==> src/rtl/fft_gain_pkg.sv <==
// Shared types and constants for the FFT front-end gain scheduler.
package fft_gain_pkg;

   typedef enum logic [1:0] {
      ST_IDLE,
      ST_SETTLE,
      ST_MEASURE,
      ST_DECIDE
   } gain_state_e;

   localparam int unsigned BIN_W = 3;

   // Lower bit index of each 8-bit magnitude group; G3 runs up to PW-2.
   localparam int unsigned G0_LO = 4;
   localparam int unsigned G1_LO = 12;
   localparam int unsigned G2_LO = 20;
   localparam int unsigned G3_LO = 28;

   localparam int unsigned BIN_MAX = 4;

   function automatic bit tgt_bin_ok(input int tgt);
      return (tgt >= 0) && (tgt <= int'(BIN_MAX));
   endfunction

endpackage

==> src/rtl/fft_pwr_bin.sv <==
// Combinational magnitude binning of a signed power word into 8-bit groups.
module fft_pwr_bin
   import fft_gain_pkg::*;
#(
   parameter int unsigned PW = 35
) (
   input  logic signed [PW-1:0]    pwr,
   output logic        [BIN_W-1:0] bin
);

   logic unused_low;
   assign unused_low = ^pwr[G0_LO-1:0];

   always_comb begin
      bin = '0;
      // Highest nonzero group wins, so later tests override earlier ones.
      if (!pwr[PW-1]) begin
         if (|pwr[G1_LO-1:G0_LO]) bin = BIN_W'(1);
         if (|pwr[G2_LO-1:G1_LO]) bin = BIN_W'(2);
         if (|pwr[G3_LO-1:G2_LO]) bin = BIN_W'(3);
         if (|pwr[PW-2:G3_LO])    bin = BIN_W'(4);
      end
   end

endmodule

==> src/rtl/fft_gain_ctrl.sv <==
// Closed-loop gain scheduler: windowed peak-bin tracking, gain stepping, decoder freeze.
// Optional FFT_GAIN_CTRL_STATS_EN adds saturating up_cnt/dn_cnt step counters.
module fft_gain_ctrl
   import fft_gain_pkg::*;
#(
   parameter int unsigned PW      = 35,
   parameter int unsigned WIN     = 64,
   parameter int unsigned SETTLE  = 8,
   parameter int unsigned GMAX    = 7,
   parameter int unsigned TGT_BIN = 2
) (
   input  logic                          clk,
   input  logic                          rst,
   input  logic                          en,
   input  logic signed [PW-1:0]          pwr,
   input  logic                          pwr_vld,
   output logic [$clog2(GMAX+1)-1:0]     gain,
   output logic                          gain_upd,
   output logic                          freeze,
   output logic [2:0]                    peak_bin,
   output logic                          busy,
`ifdef FFT_GAIN_CTRL_STATS_EN
   output logic [15:0]                   up_cnt,
   output logic [15:0]                   dn_cnt,
`endif
   output logic                          locked
);

   localparam int unsigned GW  = $clog2(GMAX + 1);
   localparam int unsigned SCW = $clog2(SETTLE + 1);
   localparam int unsigned NCW = $clog2(WIN + 1);
   localparam logic [BIN_W-1:0] TGT    = BIN_W'(TGT_BIN);
   localparam logic [GW-1:0]    GMAX_C = GW'(GMAX);

   if (!tgt_bin_ok(int'(TGT_BIN))) begin : g_bad_tgt_bin
      $error("fft_gain_ctrl: TGT_BIN must be within 0..4");
   end

   gain_state_e       state_q, state_d;
   logic [GW-1:0]     gain_q, gain_d;
   logic              gain_upd_q, gain_upd_d;
   logic              freeze_q, freeze_d;
   logic [BIN_W-1:0]  peak_bin_q, peak_bin_d;
   logic              busy_q, busy_d;
   logic              locked_q, locked_d;
   logic [SCW-1:0]    set_cnt_q, set_cnt_d;
   logic [NCW-1:0]    smp_cnt_q, smp_cnt_d;
   logic [BIN_W-1:0]  peak_q, peak_d;
   logic [BIN_W-1:0]  bin;
   logic              go_up, go_dn;

   fft_pwr_bin #(.PW(PW)) u_bin (
      .pwr (pwr),
      .bin (bin)
   );

   always_comb begin
      state_d    = state_q;
      gain_d     = gain_q;
      gain_upd_d = 1'b0;
      peak_bin_d = peak_bin_q;
      locked_d   = locked_q;
      set_cnt_d  = set_cnt_q;
      smp_cnt_d  = smp_cnt_q;
      peak_d     = peak_q;
      go_up      = 1'b0;
      go_dn      = 1'b0;

      case (state_q)
         ST_IDLE: begin
            if (en) begin
               state_d   = ST_SETTLE;
               set_cnt_d = '0;
            end
         end
         ST_SETTLE: begin
            if (set_cnt_q == SCW'(SETTLE - 1)) begin
               state_d   = ST_MEASURE;
               smp_cnt_d = '0;
               peak_d    = '0;
            end else begin
               set_cnt_d = set_cnt_q + SCW'(1);
            end
         end
         ST_MEASURE: begin
            if (pwr_vld) begin
               smp_cnt_d = smp_cnt_q + NCW'(1);
               if (bin > peak_q) peak_d = bin;
               if (smp_cnt_q == NCW'(WIN - 1)) state_d = ST_DECIDE;
            end
         end
         ST_DECIDE: begin
            peak_bin_d = peak_q;
            if (peak_q > TGT && gain_q != '0)          go_dn = 1'b1;
            else if (peak_q < TGT && gain_q != GMAX_C) go_up = 1'b1;
            if (go_up || go_dn) begin
               gain_d     = go_up ? gain_q + GW'(1) : gain_q - GW'(1);
               gain_upd_d = 1'b1;
               locked_d   = 1'b0;
               state_d    = ST_SETTLE;
               set_cnt_d  = '0;
            end else begin
               locked_d  = 1'b1;
               state_d   = ST_MEASURE;
               smp_cnt_d = '0;
               peak_d    = '0;
            end
         end
         default: state_d = ST_IDLE;
      endcase

      // Disable overrides every state, including a DECIDE in progress.
      if (!en) begin
         state_d    = ST_IDLE;
         gain_d     = gain_q;
         gain_upd_d = 1'b0;
         peak_bin_d = peak_bin_q;
         locked_d   = 1'b0;
         set_cnt_d  = '0;
         smp_cnt_d  = '0;
         peak_d     = '0;
         go_up      = 1'b0;
         go_dn      = 1'b0;
      end

      freeze_d = (state_d == ST_SETTLE) || (state_d == ST_DECIDE);
      busy_d   = (state_d != ST_IDLE);
   end

   always_ff @(posedge clk) begin
      if (rst) begin
         state_q    <= ST_IDLE;
         gain_q     <= GW'(GMAX / 2);
         gain_upd_q <= 1'b0;
         freeze_q   <= 1'b0;
         peak_bin_q <= '0;
         busy_q     <= 1'b0;
         locked_q   <= 1'b0;
         set_cnt_q  <= '0;
         smp_cnt_q  <= '0;
         peak_q     <= '0;
      end else begin
         state_q    <= state_d;
         gain_q     <= gain_d;
         gain_upd_q <= gain_upd_d;
         freeze_q   <= freeze_d;
         peak_bin_q <= peak_bin_d;
         busy_q     <= busy_d;
         locked_q   <= locked_d;
         set_cnt_q  <= set_cnt_d;
         smp_cnt_q  <= smp_cnt_d;
         peak_q     <= peak_d;
      end
   end

`ifdef FFT_GAIN_CTRL_STATS_EN
   logic [15:0] up_cnt_q, up_cnt_d;
   logic [15:0] dn_cnt_q, dn_cnt_d;

   always_comb begin
      up_cnt_d = up_cnt_q;
      dn_cnt_d = dn_cnt_q;
      if (go_up && up_cnt_q != '1) up_cnt_d = up_cnt_q + 16'd1;
      if (go_dn && dn_cnt_q != '1) dn_cnt_d = dn_cnt_q + 16'd1;
   end

   always_ff @(posedge clk) begin
      if (rst) begin
         up_cnt_q <= '0;
         dn_cnt_q <= '0;
      end else begin
         up_cnt_q <= up_cnt_d;
         dn_cnt_q <= dn_cnt_d;
      end
   end

   assign up_cnt = up_cnt_q;
   assign dn_cnt = dn_cnt_q;
`endif

   assign gain     = gain_q;
   assign gain_upd = gain_upd_q;
   assign freeze   = freeze_q;
   assign peak_bin = peak_bin_q;
   assign busy     = busy_q;
   assign locked   = locked_q;

endmodule

==> config.mk <==
export PLATFORM = asap7
export DESIGN_NAME = fft_gain_ctrl
export DESIGN_NICKNAME = d
export VERILOG_FILES = /design/src/rtl/fft_gain_pkg.sv /design/src/rtl/fft_pwr_bin.sv /design/src/rtl/fft_gain_ctrl.sv
export SDC_FILE = /design/constraint.sdc
export NUM_CORES = 1
export LEC_CHECK = 0
export BUFFER_PORTS_ARGS = -buffer_cell BUFx2_ASAP7_75t_R
export CAP_MARGIN = 5
export CORE_ASPECT_RATIO = 1.75
export CORE_MARGIN = 3
export CORE_UTILIZATION = 41
export CORNER = TC
export CTS_CLUSTER_SIZE = 30
export DETAILED_ROUTE_END_ITERATION = 10
export GPL_TIMING_DRIVEN = 0
export MAX_ROUTING_LAYER = M5
export PLACE_DENSITY = 0.78
export SLEW_MARGIN = 25
export SYNTH_ARGS = -nofsm -noshare
export SYNTH_HDL_FRONTEND = slang
export SYNTH_SLANG_ARGS = --single-unit
==> constraint.sdc <==
# times in ps, capacitances in fF
create_clock -name clk -period 478 [get_ports clk]
set_input_delay 71.7 -clock clk [delete_from_list [all_inputs] [get_ports clk]]
set_output_delay 71.7 -clock clk [all_outputs]
set_load 5 [all_outputs]
; Yosys cells after proc, flatten, opt, wreduce, memory -nomap -nowiden
; Cells that the tools add are included.
[word_totals]
ram_bits = 0
wordCells = 84
in_bits = 39
regBits = 26
memories = 0
latchBits = 0
rom_bits = 0
[classes]
mul = 0
reduce_logical = 20
div_mod_pow = 0
eq_ne = 14
n_mux = 31
shifts = 0
order_cmp = 3
n_addsub = 4
n_bitwise = 2
[op_table]
columns = cell, n
row1 = $reduce_or 8->1, 3
row2 = $mux 3, 7
row3 = $mux 7, 3
row4 = $pmux 7 s3, 1
row5 = $mux 2, 7
row6 = $ne 2x2->1 const B, 6
row7 = $pmux 4 s3, 1
row8 = $pmux 3 s3, 1
row9 = $reduce_bool 3->1, 3
row10 = $mux 1, 8
row11 = $mux 4, 2
row12 = $pmux 2 s4, 1
row13 = $add 7x1->7 const B, 1
row14 = $eq 7x6->1 const B, 1
row15 = $eq 2x2->1 const B, 3
row16 = $reduce_and 3->1, 2
row17 = $reduce_or 6->1, 1
row18 = $reduce_and 5->1, 1
row19 = $add 4x1->4 const B, 1
row20 = $eq 2x1->1 const B, 2
row21 = $eq 4x3->1 const B, 1
row22 = $reduce_and 4->1, 1
row23 = $add 3x1->3 const B, 1
row24 = $gt 3x2->1 const B, 1
row25 = other kinds (12), 15

; Depth between registers and ports, before layout
; Gate-level depths: netlist of run 1.
[logic_depth]
ltp_word = 11
mapped_depth = 7
mapped_depth_nobuf = 6

; Cells and area by module
; A second synthesis of run 1 with hierarchy kept.
[unflattened]
hier_cells = 178
hier_area_um2 = 21.228
[modules_own_cells]
columns = mod, n_inst, cells_per_inst, area_per_inst_um2
row1 = fft_gain_ctrl, 1, 162, 19.683
row2 = fft_pwr_bin, 1, 16, 1.545

; Worst setup path after synthesis of run 1
; Ideal clock, no wire load.
[synth_timing]
path_kind = input to register
startpoint = in pwr[21]
endpoint = reg peak_q[0]
arrival_ps = 266.0
setup_slack_ps = 191.6
setup_time_ps = 20.4
cell_stages = 6
cell_sequence = OR4x1 -> OR5x1 -> AO32x1 -> OA22x2 -> OAI21x1 -> AO32x1
[synth_via]
elab_chain_cells = 7
elab_cells_between_ends = 10
[synth_lines]
columns = element, line
row1 = start: declaration, fft_gain_ctrl.sv:15  ; input logic signed [PW-1:0] pwr,
row2 = $reduce_or 8->1 *, fft_pwr_bin.sv:20  ; if (|pwr[G3_LO-1:G2_LO]) bin = BIN_W'(3);
row3 = $mux 2 *, fft_pwr_bin.sv:20
row4 = $mux 3 *, fft_pwr_bin.sv:21  ; if (|pwr[PW-2:G3_LO]) bin = BIN_W'(4);
row5 = $mux 3 *, fft_pwr_bin.sv:17  ; if (!pwr[PW-1]) begin
row6 = $gt 3x3->1 / $mux 3 (equally long branches), fft_gain_ctrl.sv:88  ; if (bin > peak_q) peak_d = bin;
row7 = $ne 2x2->1 (no source line) / $mux 3 (equally long branches), --
row8 = $reduce_and 5->1 (no source line) / $pmux 3 s3 (equally long branches), --
row9 = end signal: assignment, fft_gain_ctrl.sv:152  ; peak_q <= peak_d;
row10 = end: declaration, fft_gain_ctrl.sv:48  ; logic [BIN_W-1:0] peak_q, peak_d;
; Every way passes the cells marked *; elsewhere a longest branch is shown, timed or not. The select of a mux whose other input is x is not followed.
; A chain may end at the register's enable or synchronous reset.

; Worst setup path after layout of run 1
[layout_timing]
startpoint = reg gain_q[0] (netlist: gain[0])
endpoint = reg peak_q[1]
[layout_via]
elab_chain_cells = 8
elab_cells_between_ends = 12
[layout_lines]
columns = element, line
row1 = start: declaration, fft_gain_ctrl.sv:40  ; logic [GW-1:0] gain_q, gain_d;
row2 = start signal: assignment, fft_gain_ctrl.sv:133  ; gain_q <= GW'(GMAX / 2);
row3 = start signal: assignment, fft_gain_ctrl.sv:144  ; gain_q <= gain_d;
row4 = $ne 3x3->1, fft_gain_ctrl.sv:95  ; else if (peak_q < TGT && gain_q != GMAX_C) go_up = 1'b1;
row5 = $logic_and 1x1->1, fft_gain_ctrl.sv:95
row6 = $mux 1, fft_gain_ctrl.sv:95
row7 = $mux 1, fft_gain_ctrl.sv:94  ; if (peak_q > TGT && gain_q != '0) go_dn = 1'b1;
row8 = $mux 1, fft_gain_ctrl.sv:69  ; case (state_q)
row9 = $logic_or 1x1->1 *, fft_gain_ctrl.sv:96  ; if (go_up || go_dn) begin
row10 = $ne 2x2->1 (no source line) *, --
row11 = $reduce_and 5->1 (no source line) *, --
; Marks and branches as above.

==> results of run 1 <==
[worst max-delay path by stage]
stage	start	end	slack [ps]	cells after the start
detailed placement	pwr[21]	peak_q[2]$_SDFFE_PP0P_	165	7
global placement	pwr[21]	peak_q[0]$_SDFFE_PP0P_	167	7
finish	gain[0]$_SDFFE_PP1P_	peak_q[1]$_SDFFE_PP0P_	193	6
global route	gain[0]$_SDFFE_PP1P_	peak_q[2]$_SDFFE_PP0P_	181	6
floorplan	pwr[21]	peak_q[0]$_SDFFE_PP0P_	192	6
CTS	gain[0]$_SDFFE_PP1P_	peak_q[1]$_SDFFE_PP0P_	192	6
[metrics by stage]
step / instances / setup WS [ps] / hold WS, ps / power, mW / cell area, sq um
finish: 277 / 193 / 35.2 / 0.106 / 25.4
global route: 277 / 181 / 35.3 / 0.109 / 25.4
CTS: 277 / 192 / 34.8 / 0.107 / 25.4
detailed placement: 273 / 165 / 59.0 / 0.0752 / 24.9
global placement: 273 / 167 / 58.5 / 0.0752 / 24.9
floorplan: 164 / 192 / 56.5 / 0.0696 / 19.9
[area by class of cell]
class | count | area share (%)
Sequential cell | 25 | 28.7
Clock buffer | 4 | 1.67
Timing Repair Buffer | 43 | 12.4
Multi-Input combinational cell | 107 | 43.7
Buffer | 3 | 0.977
Tap cell | 66 | 7.59
Inverter | 29 | 5.00
[flip-flops by register name, summed over array words and instances, names as in the netlist]
register   flops
busy           1
gain           3
gain_upd       1
locked         1
peak_bin       3
peak_q         3
set_cnt_q      4
smp_cnt_q      7
state_q        2
[critical path: stages, from the launching register on]
cell	delay (ps)
DFFHQNx1	79
OR3x1	39
OA22x2	29
AO22x2	37
AOI21x1	42
OAI21x1	25
AO32x1	36
[routing by layer]
metal	vias up	global-route usage, %
M1	662	-
M2	760	4.54
M3	65	6.07
M4	40	1.96
M5	0	2.93
M6	0	-
M7	-	-
[power groups by stage]
| stage | combinational (mW) | sequential [mW] | clock, mW |
|---|---|---|---|
| 3_5_place_dp | 0.0107 | 0.0645 | 0 |
| 6_report | 0.0107 | 0.0616 | 0.0341 |
| 4_1_cts | 0.0108 | 0.0616 | 0.0348 |
| 2_1_floorplan | 0.00517 | 0.0645 | 0 |
| 3_3_place_gp | 0.0107 | 0.0645 | 0 |
| 5_1_grt | 0.0112 | 0.0616 | 0.0363 |
[cells by family after synthesis]
group,synth area share [%]
compound gates,26.2
fa+ha+maj,1.03
flops,36.7
simple gates,26.9
buf+inv,7.62
xor+xnor,1.61
[placed cells by master, fill, tap and decap left out, types with 2 or more instances in the layout]
cell type	instances
OA211x2	4
INVx1	29
AND2x2	3
NOR2x1	5
AO32x1	4
OA21x2	10
OR3x1	12
AO21x1	10
OR5x1	2
OAI21x1	3
NAND2x1	11
OA22x2	3
DFFHQNx1	25
OR2x2	5
AND3x1	9
OR4x1	8
BUFx2	48
AOI21x1	9
==> results.sh, run 1 <==
export IMPL_vias_per_cell=5.51
export IMPL_relSlewSlack_pct=66.2
export IMPL_r2r_end="peak_q[1]$_SDFFE_PP0P_"
export IMPL_drtAntennaViolNets=0
export IMPL_diodes=0
export IMPL_cp_max_fo=8
export IMPL_fp_row_count=33
export IMPL_worst_setup_path_end_kind="flip-flop"
export IMPL_wl_m3_um=201
export IMPL_yosys_area_top_type="DFFHQNx1"
export IMPL_layout_drive_gt1_share_pct=37.9
export IMPL_routed_wl_um=448
export IMPL_vias=1527
export IMPL_rrSetupSlack_ps=193
export IMPL_highest_layer="M5"
export IMPL_grt_max_degree=15
export IMPL_multi_input_area_sq_um=11.1
export IMPL_hold_path_class="input pin to flip-flop"
export IMPL_synth_area_leaders="DFFHQNx1, INVx1, AOI21x1"
export IMPL_ys_ff_latch=25
export IMPL_n_fill_cell=275
export IMPL_syn_inst=164
export IMPL_synth_async_sr_flop_share_pct=0
export IMPL_drtPass1Iterations=4
export IMPL_worst_pin_slew_ps=108
export IMPL_cts_htree_levels=1
export IMPL_dp_hpwl_um=393
export IMPL_holdPathEnd="gain[1]$_SDFFE_PP1P_"
export IMPL_hold_viol_final=0
export IMPL_track_usage_pct=4.07
export IMPL_grt_first_pass_wirelength_um=690
export IMPL_avgSynthCellArea_sq_um=0.121
export IMPL_combPwrFrac_pct=10.0
export IMPL_path_class="flip-flop to flip-flop"
export IMPL_finalSetupTns_ps=0
export IMPL_hold_depth=2
export IMPL_ff2ff_path_depth=6
export IMPL_die_x_um=11.3
export IMPL_coreArea_sq_um=46.7
export IMPL_cts_hold_buffers=0
export IMPL_area_growth_pct=27.6
export IMPL_max_freq_mhz=3510
export IMPL_setup_violations=0
export IMPL_cts_sinks=25
export IMPL_power_switching_share_pct=22.4
export IMPL_power_frac_seq_pct=57.9
export IMPL_chipHeight_um=15.2
export IMPL_p_clk_share_pct=32.1
export IMPL_port_buffers=43
export IMPL_globalRouteOverflowTotal=0
export IMPL_ys_seq_area_share_pct=36.7
export IMPL_ys_flop_type="DFFHQNx1"
export IMPL_synth_cell_type_count=28
export IMPL_ir_worst_vdd_mv=2.54
export IMPL_r2r_start="gain[0]$_SDFFE_PP1P_"
export IMPL_drt_iter0_drc=16
export IMPL_place_congestion=0.511
export IMPL_die_area_sq_um=171
export IMPL_clockBufferDepth=2
export IMPL_p_leak_nw=22.4
export IMPL_numCtsBuffers=3
export IMPL_hp_start="rst"
export IMPL_syn_num_nets=204
export IMPL_clk_pin_slew_ps=41
export IMPL_postCtsSetupBuffers=0
export IMPL_rsz0062_at_grt="no"
export IMPL_finalClockSkew_ps=4.98
export IMPL_boundaryPins=49
export IMPL_nets=252
export IMPL_slew_viol_final=0
export IMPL_regArea_sq_um=7.29
export IMPL_insertion_delay_ps=51
export IMPL_p_switching_uw=23.9
export IMPL_arrival_ps=340
export IMPL_initial_core_util_pct=42.6
export IMPL_fin_util_pct=54.4
export IMPL_finalCritPeriodShare_pct=59.6
export IMPL_min_period_ps=285
export IMPL_syn_area_sq_um=19.9
export IMPL_yosysMostFrequentCell="INVx1"
export IMPL_power_density_nw_per_um2=4190
export IMPL_drv_cap=0
export IMPL_cts_tree="built"
export IMPL_yosys_top_cells_count="INVx1, DFFHQNx1, OR3x1"
export IMPL_routedLengthm2_um=125
export IMPL_yosysWarnings=1
export IMPL_outcome="complete, no violations"
export IMPL_ctsRootBufferMaster="BUFx2"
export IMPL_critPathLaunchType="flip-flop"
export IMPL_worstPathRequired_ps=533
export IMPL_routedWlPerCell_um=1.62
export IMPL_p_int_uw=82.5
export IMPL_m4_wirelength_um=48
export IMPL_synth_top_area_share_pct=36.7
export IMPL_grt_pass1_vias=1531
export IMPL_cts_resized_gates=0
export IMPL_drc_errors=0
No activity file was read; power rests on OpenSTA's default activity.
==> run 2, diff against run 1 <==
==> constraint.sdc (replaced) <==
# times in ps, capacitances in fF
create_clock -name clk -period 290 [get_ports clk]
set_input_delay 43.5 -clock clk [delete_from_list [all_inputs] [get_ports clk]]
set_output_delay 43.5 -clock clk [all_outputs]
set_load 5 [all_outputs]
==> run 2 against run 1 <==
Compared with the run above:
- sequential power increased by 66%
- sequential share of layout area is 0.16 points lower
- critical endpoint is now smp_cnt_q[6]$_SDFFE_PP0P_
- clock power is 65% higher
- critical path depth up 1
- core utilization rose by 0.41 points
- cell count is 0.72% higher
- die area stayed put
- via count down 0.26%
- hold slack worse by 28 ps
- wire length unchanged
- global-route usage unchanged
- final area is 0.75% higher
- largest power group unchanged
==> results.sh, run 2 (same netlist as run 1, synthesis figures left out) <==
export IMPL_outcome="complete, no violations"
export IMPL_die_area_sq_um=171
export IMPL_cp_max_fo=5
export IMPL_ff2ff_path_depth=7
export IMPL_numCtsBuffers=3
export IMPL_die_x_um=11.3
export IMPL_nets=254
export IMPL_arrival_ps=330
export IMPL_min_period_ps=279
export IMPL_cts_hold_buffers=0
export IMPL_coreArea_sq_um=46.7
export IMPL_power_uw=175
export IMPL_worstPathRequired_ps=340
export IMPL_place_inst=273
export IMPL_grt_pass1_vias=1531
export IMPL_boundaryPins=49
export IMPL_hold_depth=2
export IMPL_vias_per_cell=5.46
export IMPL_routedWlPerCell_um=1.61
export IMPL_post_dp_cell_area_sq_um=24.9
export IMPL_path_class="flip-flop to flip-flop"
export IMPL_globalRouteOverflowTotal=0
export IMPL_port_buffers=43
export IMPL_fp_row_count=33
export IMPL_hold_path_class="input pin to flip-flop"
export IMPL_worst_setup_path_end_kind="flip-flop"
export IMPL_finalCritPeriodShare_pct=96.3
export IMPL_chipHeight_um=15.2
export IMPL_final_instance_count_excl_fill=279
export IMPL_vias=1523
export IMPL_design_area_sq_um=25.6
export IMPL_worst_pin_slew_ps=108
export IMPL_ir_worst_vdd_mv=4.20
export IMPL_dp_hpwl_um=393
export IMPL_slowest_stage="DFFHQNx2"
export IMPL_setup_ws_ps=10.6
export IMPL_cts_tree="built"
export IMPL_ctsRootBufferMaster="BUFx2"
export IMPL_final_common_cell="BUFx2"
export IMPL_critPathLaunchType="flip-flop"
export IMPL_top_regs="smp_cnt_q x7, set_cnt_q x4"
export IMPL_insertion_delay_ps=51
export IMPL_hold_viol_final=0
export IMPL_drtPass1Iterations=4
export IMPL_grt_first_pass_wirelength_um=690
export IMPL_place_congestion=0.511
export IMPL_rsz0062_at_grt="no"
export IMPL_max_freq_mhz=3580
export IMPL_fin_util_pct=54.8
export IMPL_initial_core_util_pct=42.6
export IMPL_p_leak_nw=22.8
export IMPL_path_common_cell="AOI21x1"
export IMPL_diodes=0
export IMPL_drt_iter0_drc=13
export IMPL_drc_errors=0
export IMPL_largest_reg_flops=7
export IMPL_slew_viol_final=0
export IMPL_relSlewSlack_pct=66.2
export IMPL_grt_max_degree=15
export IMPL_clockBufferDepth=2
export IMPL_layout_drive_gt1_share_pct=39.0
export IMPL_finalClockSkew_ps=5.07
export IMPL_cts_sinks=25
export IMPL_cpPeakStageDelay_ps=81
export IMPL_path_cells="OR3x1 -> OA22x2 -> AO22x2 -> AOI21x1 -> BUFx3 -> AO21x1 -> AOI21x1"
export IMPL_cts_htree_levels=1
export IMPL_area_growth_pct=28.5
export IMPL_drv_cap=0
export IMPL_finalSetupTns_ps=0
export IMPL_rrSetupSlack_ps=11
export IMPL_clk_pin_slew_ps=41
export IMPL_track_usage_pct=4.07
export IMPL_top_register="smp_cnt_q"
export IMPL_power_density_nw_per_um2=6860
export IMPL_drtAntennaViolNets=0
export IMPL_holdWs_ps=6.90
export IMPL_setup_violations=0
export IMPL_place_worst_setup_slack_ps=5.53
export IMPL_layout_common_cells="BUFx2, INVx1, DFFHQNx1, OR3x1, NAND2x1"
export IMPL_routed_wl_um=448
[run 2: cell count changes in the layout (fill, tap and decap cells not counted)]
cell,change
DFFHQNx2,+1
DFFHQNx1,-1
BUFx3,+2
[run 2: cell type report]
cell class	instances	area, sq um
sequential	25	7.30
multi-input combinational	107	11.1
tap	66	1.92
fill	273	21.1
timing repair buffer	45	3.31
inverter	29	1.27
buffer	3	0.248
clock buffer	4	0.423
[run 2: layer usage]
| metal | GRT usage, % | wire length [um] | up-vias |
|---|---|---|---|
| M7 | - | 0 | - |
| M4 | 1.96 | 49 | 40 |
| M6 | - | 0 | 0 |
| M1 | - | - | 666 |
| M5 | 2.93 | 72 | 0 |
| M3 | 6.07 | 200 | 66 |
| M2 | 4.54 | 125 | 751 |
[run 2: worst max-delay path, delay by kind of cell (launching register included)]
kind                   cells  cell delay (ps)
and+or+nand+nor            1               38
buffers and inverters      1               29
AOI/OAI and AO/OA          5              130
DFF                        1               81
[run 2: final timing paths]
check / start / to
setup / recovery: gain[0]$_SDFFE_PP1P_ / smp_cnt_q[6]$_SDFFE_PP0P_
hold reg to reg: locked$_SDFFE_PP0P_ / locked$_SDFFE_PP0P_
setup reg to reg: gain[0]$_SDFFE_PP1P_ / smp_cnt_q[6]$_SDFFE_PP0P_
hold / removal: rst / gain[1]$_SDFFE_PP1P_
[run 2: where the power goes]
part / total (mW) / internal, mW / switching (mW)
combinational: 0.0176 / 0.00945 / 0.00813
sequential: 0.102 / 0.101 / 0.000201
clock: 0.0563 / 0.0252 / 0.0311
[run 2: what timing repair did]
action	in CTS	in global routing
resized for setup	0	1
setup buffers	0	2
setup endpoints to repair	0	3
==> run 3, diff against run 2 <==
==> constraint.sdc (replaced) <==
# times in ps, capacitances in fF
create_clock -name clk -period 280 [get_ports clk]
set_input_delay 42 -clock clk [delete_from_list [all_inputs] [get_ports clk]]
set_output_delay 42 -clock clk [all_outputs]
set_load 5 [all_outputs]
==> run 3 against run 2 <==
Compared with the run above:
- final area increased by 1.5%
- core utilization increased by 0.84 points
- worst setup slack improved by 1.7 ps
- wire length is 1.3% higher
- register-to-register slack improved by 2 ps
- hold slack got worse by 2.1 ps
- clock power increased by 3.7%
- sequential share of layout area fell by 0.49 points
- combinational power rose by 3%
- critical path type unchanged
- largest cell class unchanged
==> results.sh, run 3 (same netlist as run 1, synthesis figures left out) <==
export IMPL_track_usage_pct=4.14
export IMPL_layout_common_cells="BUFx2, INVx1, DFFHQNx1, OR3x1, NAND2x1"
export IMPL_initial_core_util_pct=42.6
export IMPL_design_area_sq_um=26.0
export IMPL_place_inst=273
export IMPL_grt_first_pass_wirelength_um=703
export IMPL_ir_worst_vdd_mv=4.33
export IMPL_final_instance_count_excl_fill=283
export IMPL_numCtsBuffers=3
export IMPL_worst_pin_slew_ps=108
export IMPL_finalClockSkew_ps=4.25
export IMPL_rsz0062_at_grt="no"
export IMPL_grt_pass1_vias=1547
export IMPL_power_density_nw_per_um2=7000
export IMPL_power_uw=182
export IMPL_top_register="smp_cnt_q"
export IMPL_coreArea_sq_um=46.7
export IMPL_setup_violations=0
export IMPL_routed_wl_um=454
export IMPL_final_common_cell="BUFx2"
export IMPL_cts_sinks=25
export IMPL_drc_errors=0
export IMPL_top_regs="smp_cnt_q x7, set_cnt_q x4"
export IMPL_setup_ws_ps=12.3
export IMPL_drt_iter0_drc=11
export IMPL_grt_max_degree=15
export IMPL_largest_reg_flops=7
export IMPL_chipHeight_um=15.2
export IMPL_die_area_sq_um=171
export IMPL_min_period_ps=268
export IMPL_worstPathRequired_ps=333
export IMPL_cts_htree_levels=1
export IMPL_clockBufferDepth=2
export IMPL_boundaryPins=49
export IMPL_crit_buf_inv=1
export IMPL_hold_viol_final=0
export IMPL_layout_drive_gt1_share_pct=39.6
export IMPL_nets=258
export IMPL_slowest_stage="DFFHQNx1"
export IMPL_slew_viol_final=0
export IMPL_holdWs_ps=4.85
export IMPL_drv_cap=0
export IMPL_drtAntennaViolNets=0
export IMPL_finalCritPeriodShare_pct=95.6
export IMPL_fin_util_pct=55.6
export IMPL_finalSetupTns_ps=0
export IMPL_cp_max_fo=5
export IMPL_relSlewSlack_pct=66.2
export IMPL_area_growth_pct=30.5
export IMPL_post_dp_cell_area_sq_um=24.9
export IMPL_path_class="flip-flop to flip-flop"
export IMPL_clk_pin_slew_ps=42
export IMPL_vias_per_cell=5.46
export IMPL_die_x_um=11.3
export IMPL_diodes=0
export IMPL_cts_tree="built"
export IMPL_globalRouteOverflowTotal=0
export IMPL_vias=1545
export IMPL_critPathLaunchType="flip-flop"
export IMPL_place_congestion=0.511
export IMPL_cpPeakStageDelay_ps=70
export IMPL_critical_path_top_delay_family="compound AO/OA/AOI/OAI gates"
export IMPL_arrival_ps=320
export IMPL_path_cells="OR3x1 -> OA22x2 -> AO22x2 -> AOI21x1 -> BUFx3 -> NAND2x1 -> OA211x2"
export IMPL_insertion_delay_ps=51
export IMPL_hold_path_class="input pin to flip-flop"
export IMPL_place_worst_setup_slack_ps=-4.47
export IMPL_ctsRootBufferMaster="BUFx2"
export IMPL_outcome="complete, no violations"
export IMPL_worst_setup_path_end_kind="flip-flop"
export IMPL_max_freq_mhz=3740
export IMPL_routedWlPerCell_um=1.60
export IMPL_drtPass1Iterations=4
export IMPL_port_buffers=43
export IMPL_dp_hpwl_um=393
export IMPL_p_leak_nw=23.8
export IMPL_fp_row_count=33
-- run 3: final cells by class --
| type | count | area (sq um) |
|---|---|---|
| multi-input combinational | 107 | 11.1 |
| fill | 275 | 20.7 |
| clock buffer | 4 | 0.423 |
| timing repair buffer | 49 | 3.72 |
| sequential | 25 | 7.29 |
| buffer | 3 | 0.248 |
| inverter | 29 | 1.27 |
| tap | 66 | 1.92 |
-- run 3: path summary, 6_finish.rpt --
| kind | slack [ps] | from | end | cells past startpoint |
|---|---|---|---|---|
| worst min register to register | 57 | locked$_SDFFE_PP0P_ | locked$_SDFFE_PP0P_ | 1 |
| worst max register to register | 12 | gain[1]$_SDFFE_PP1P_ | smp_cnt_q[0]$_SDFFE_PP0P_ | 7 |
| worst min-delay path | 5 | rst | gain[1]$_SDFFE_PP1P_ | 2 |
| worst max-delay path | 12 | gain[1]$_SDFFE_PP1P_ | smp_cnt_q[0]$_SDFFE_PP0P_ | 7 |
-- run 3: metal layers --
layer / wire, um / vias to the layer above / GRT usage, %
M4: 47 / 40 / 1.96
M5: 71 / 0 / 2.89
M3: 207 / 60 / 6.27
M2: 127 / 771 / 4.62
M6: 0 / 0 / -
M7: 0 / - / -
M1: - / 674 / -
-- run 3: power breakdown --
part | switching [mW] | leakage [nW] | internal [mW]
Clock | 0.0323 | 0.512 | 0.0261
Combinational | 0.00843 | 17.8 | 0.00979
Sequential | 0.000208 | 5.47 | 0.105
-- run 3: timing repair --
| action | in CTS | in global routing |
|---|---|---|
| hold buffers | 0 | 0 |
| setup endpoints to repair | 3 | 1 |
| resized for setup | 0 | 0 |
| cloned | 0 | 0 |
| pin swaps | 0 | 1 |
| setup buffers | 5 | 1 |
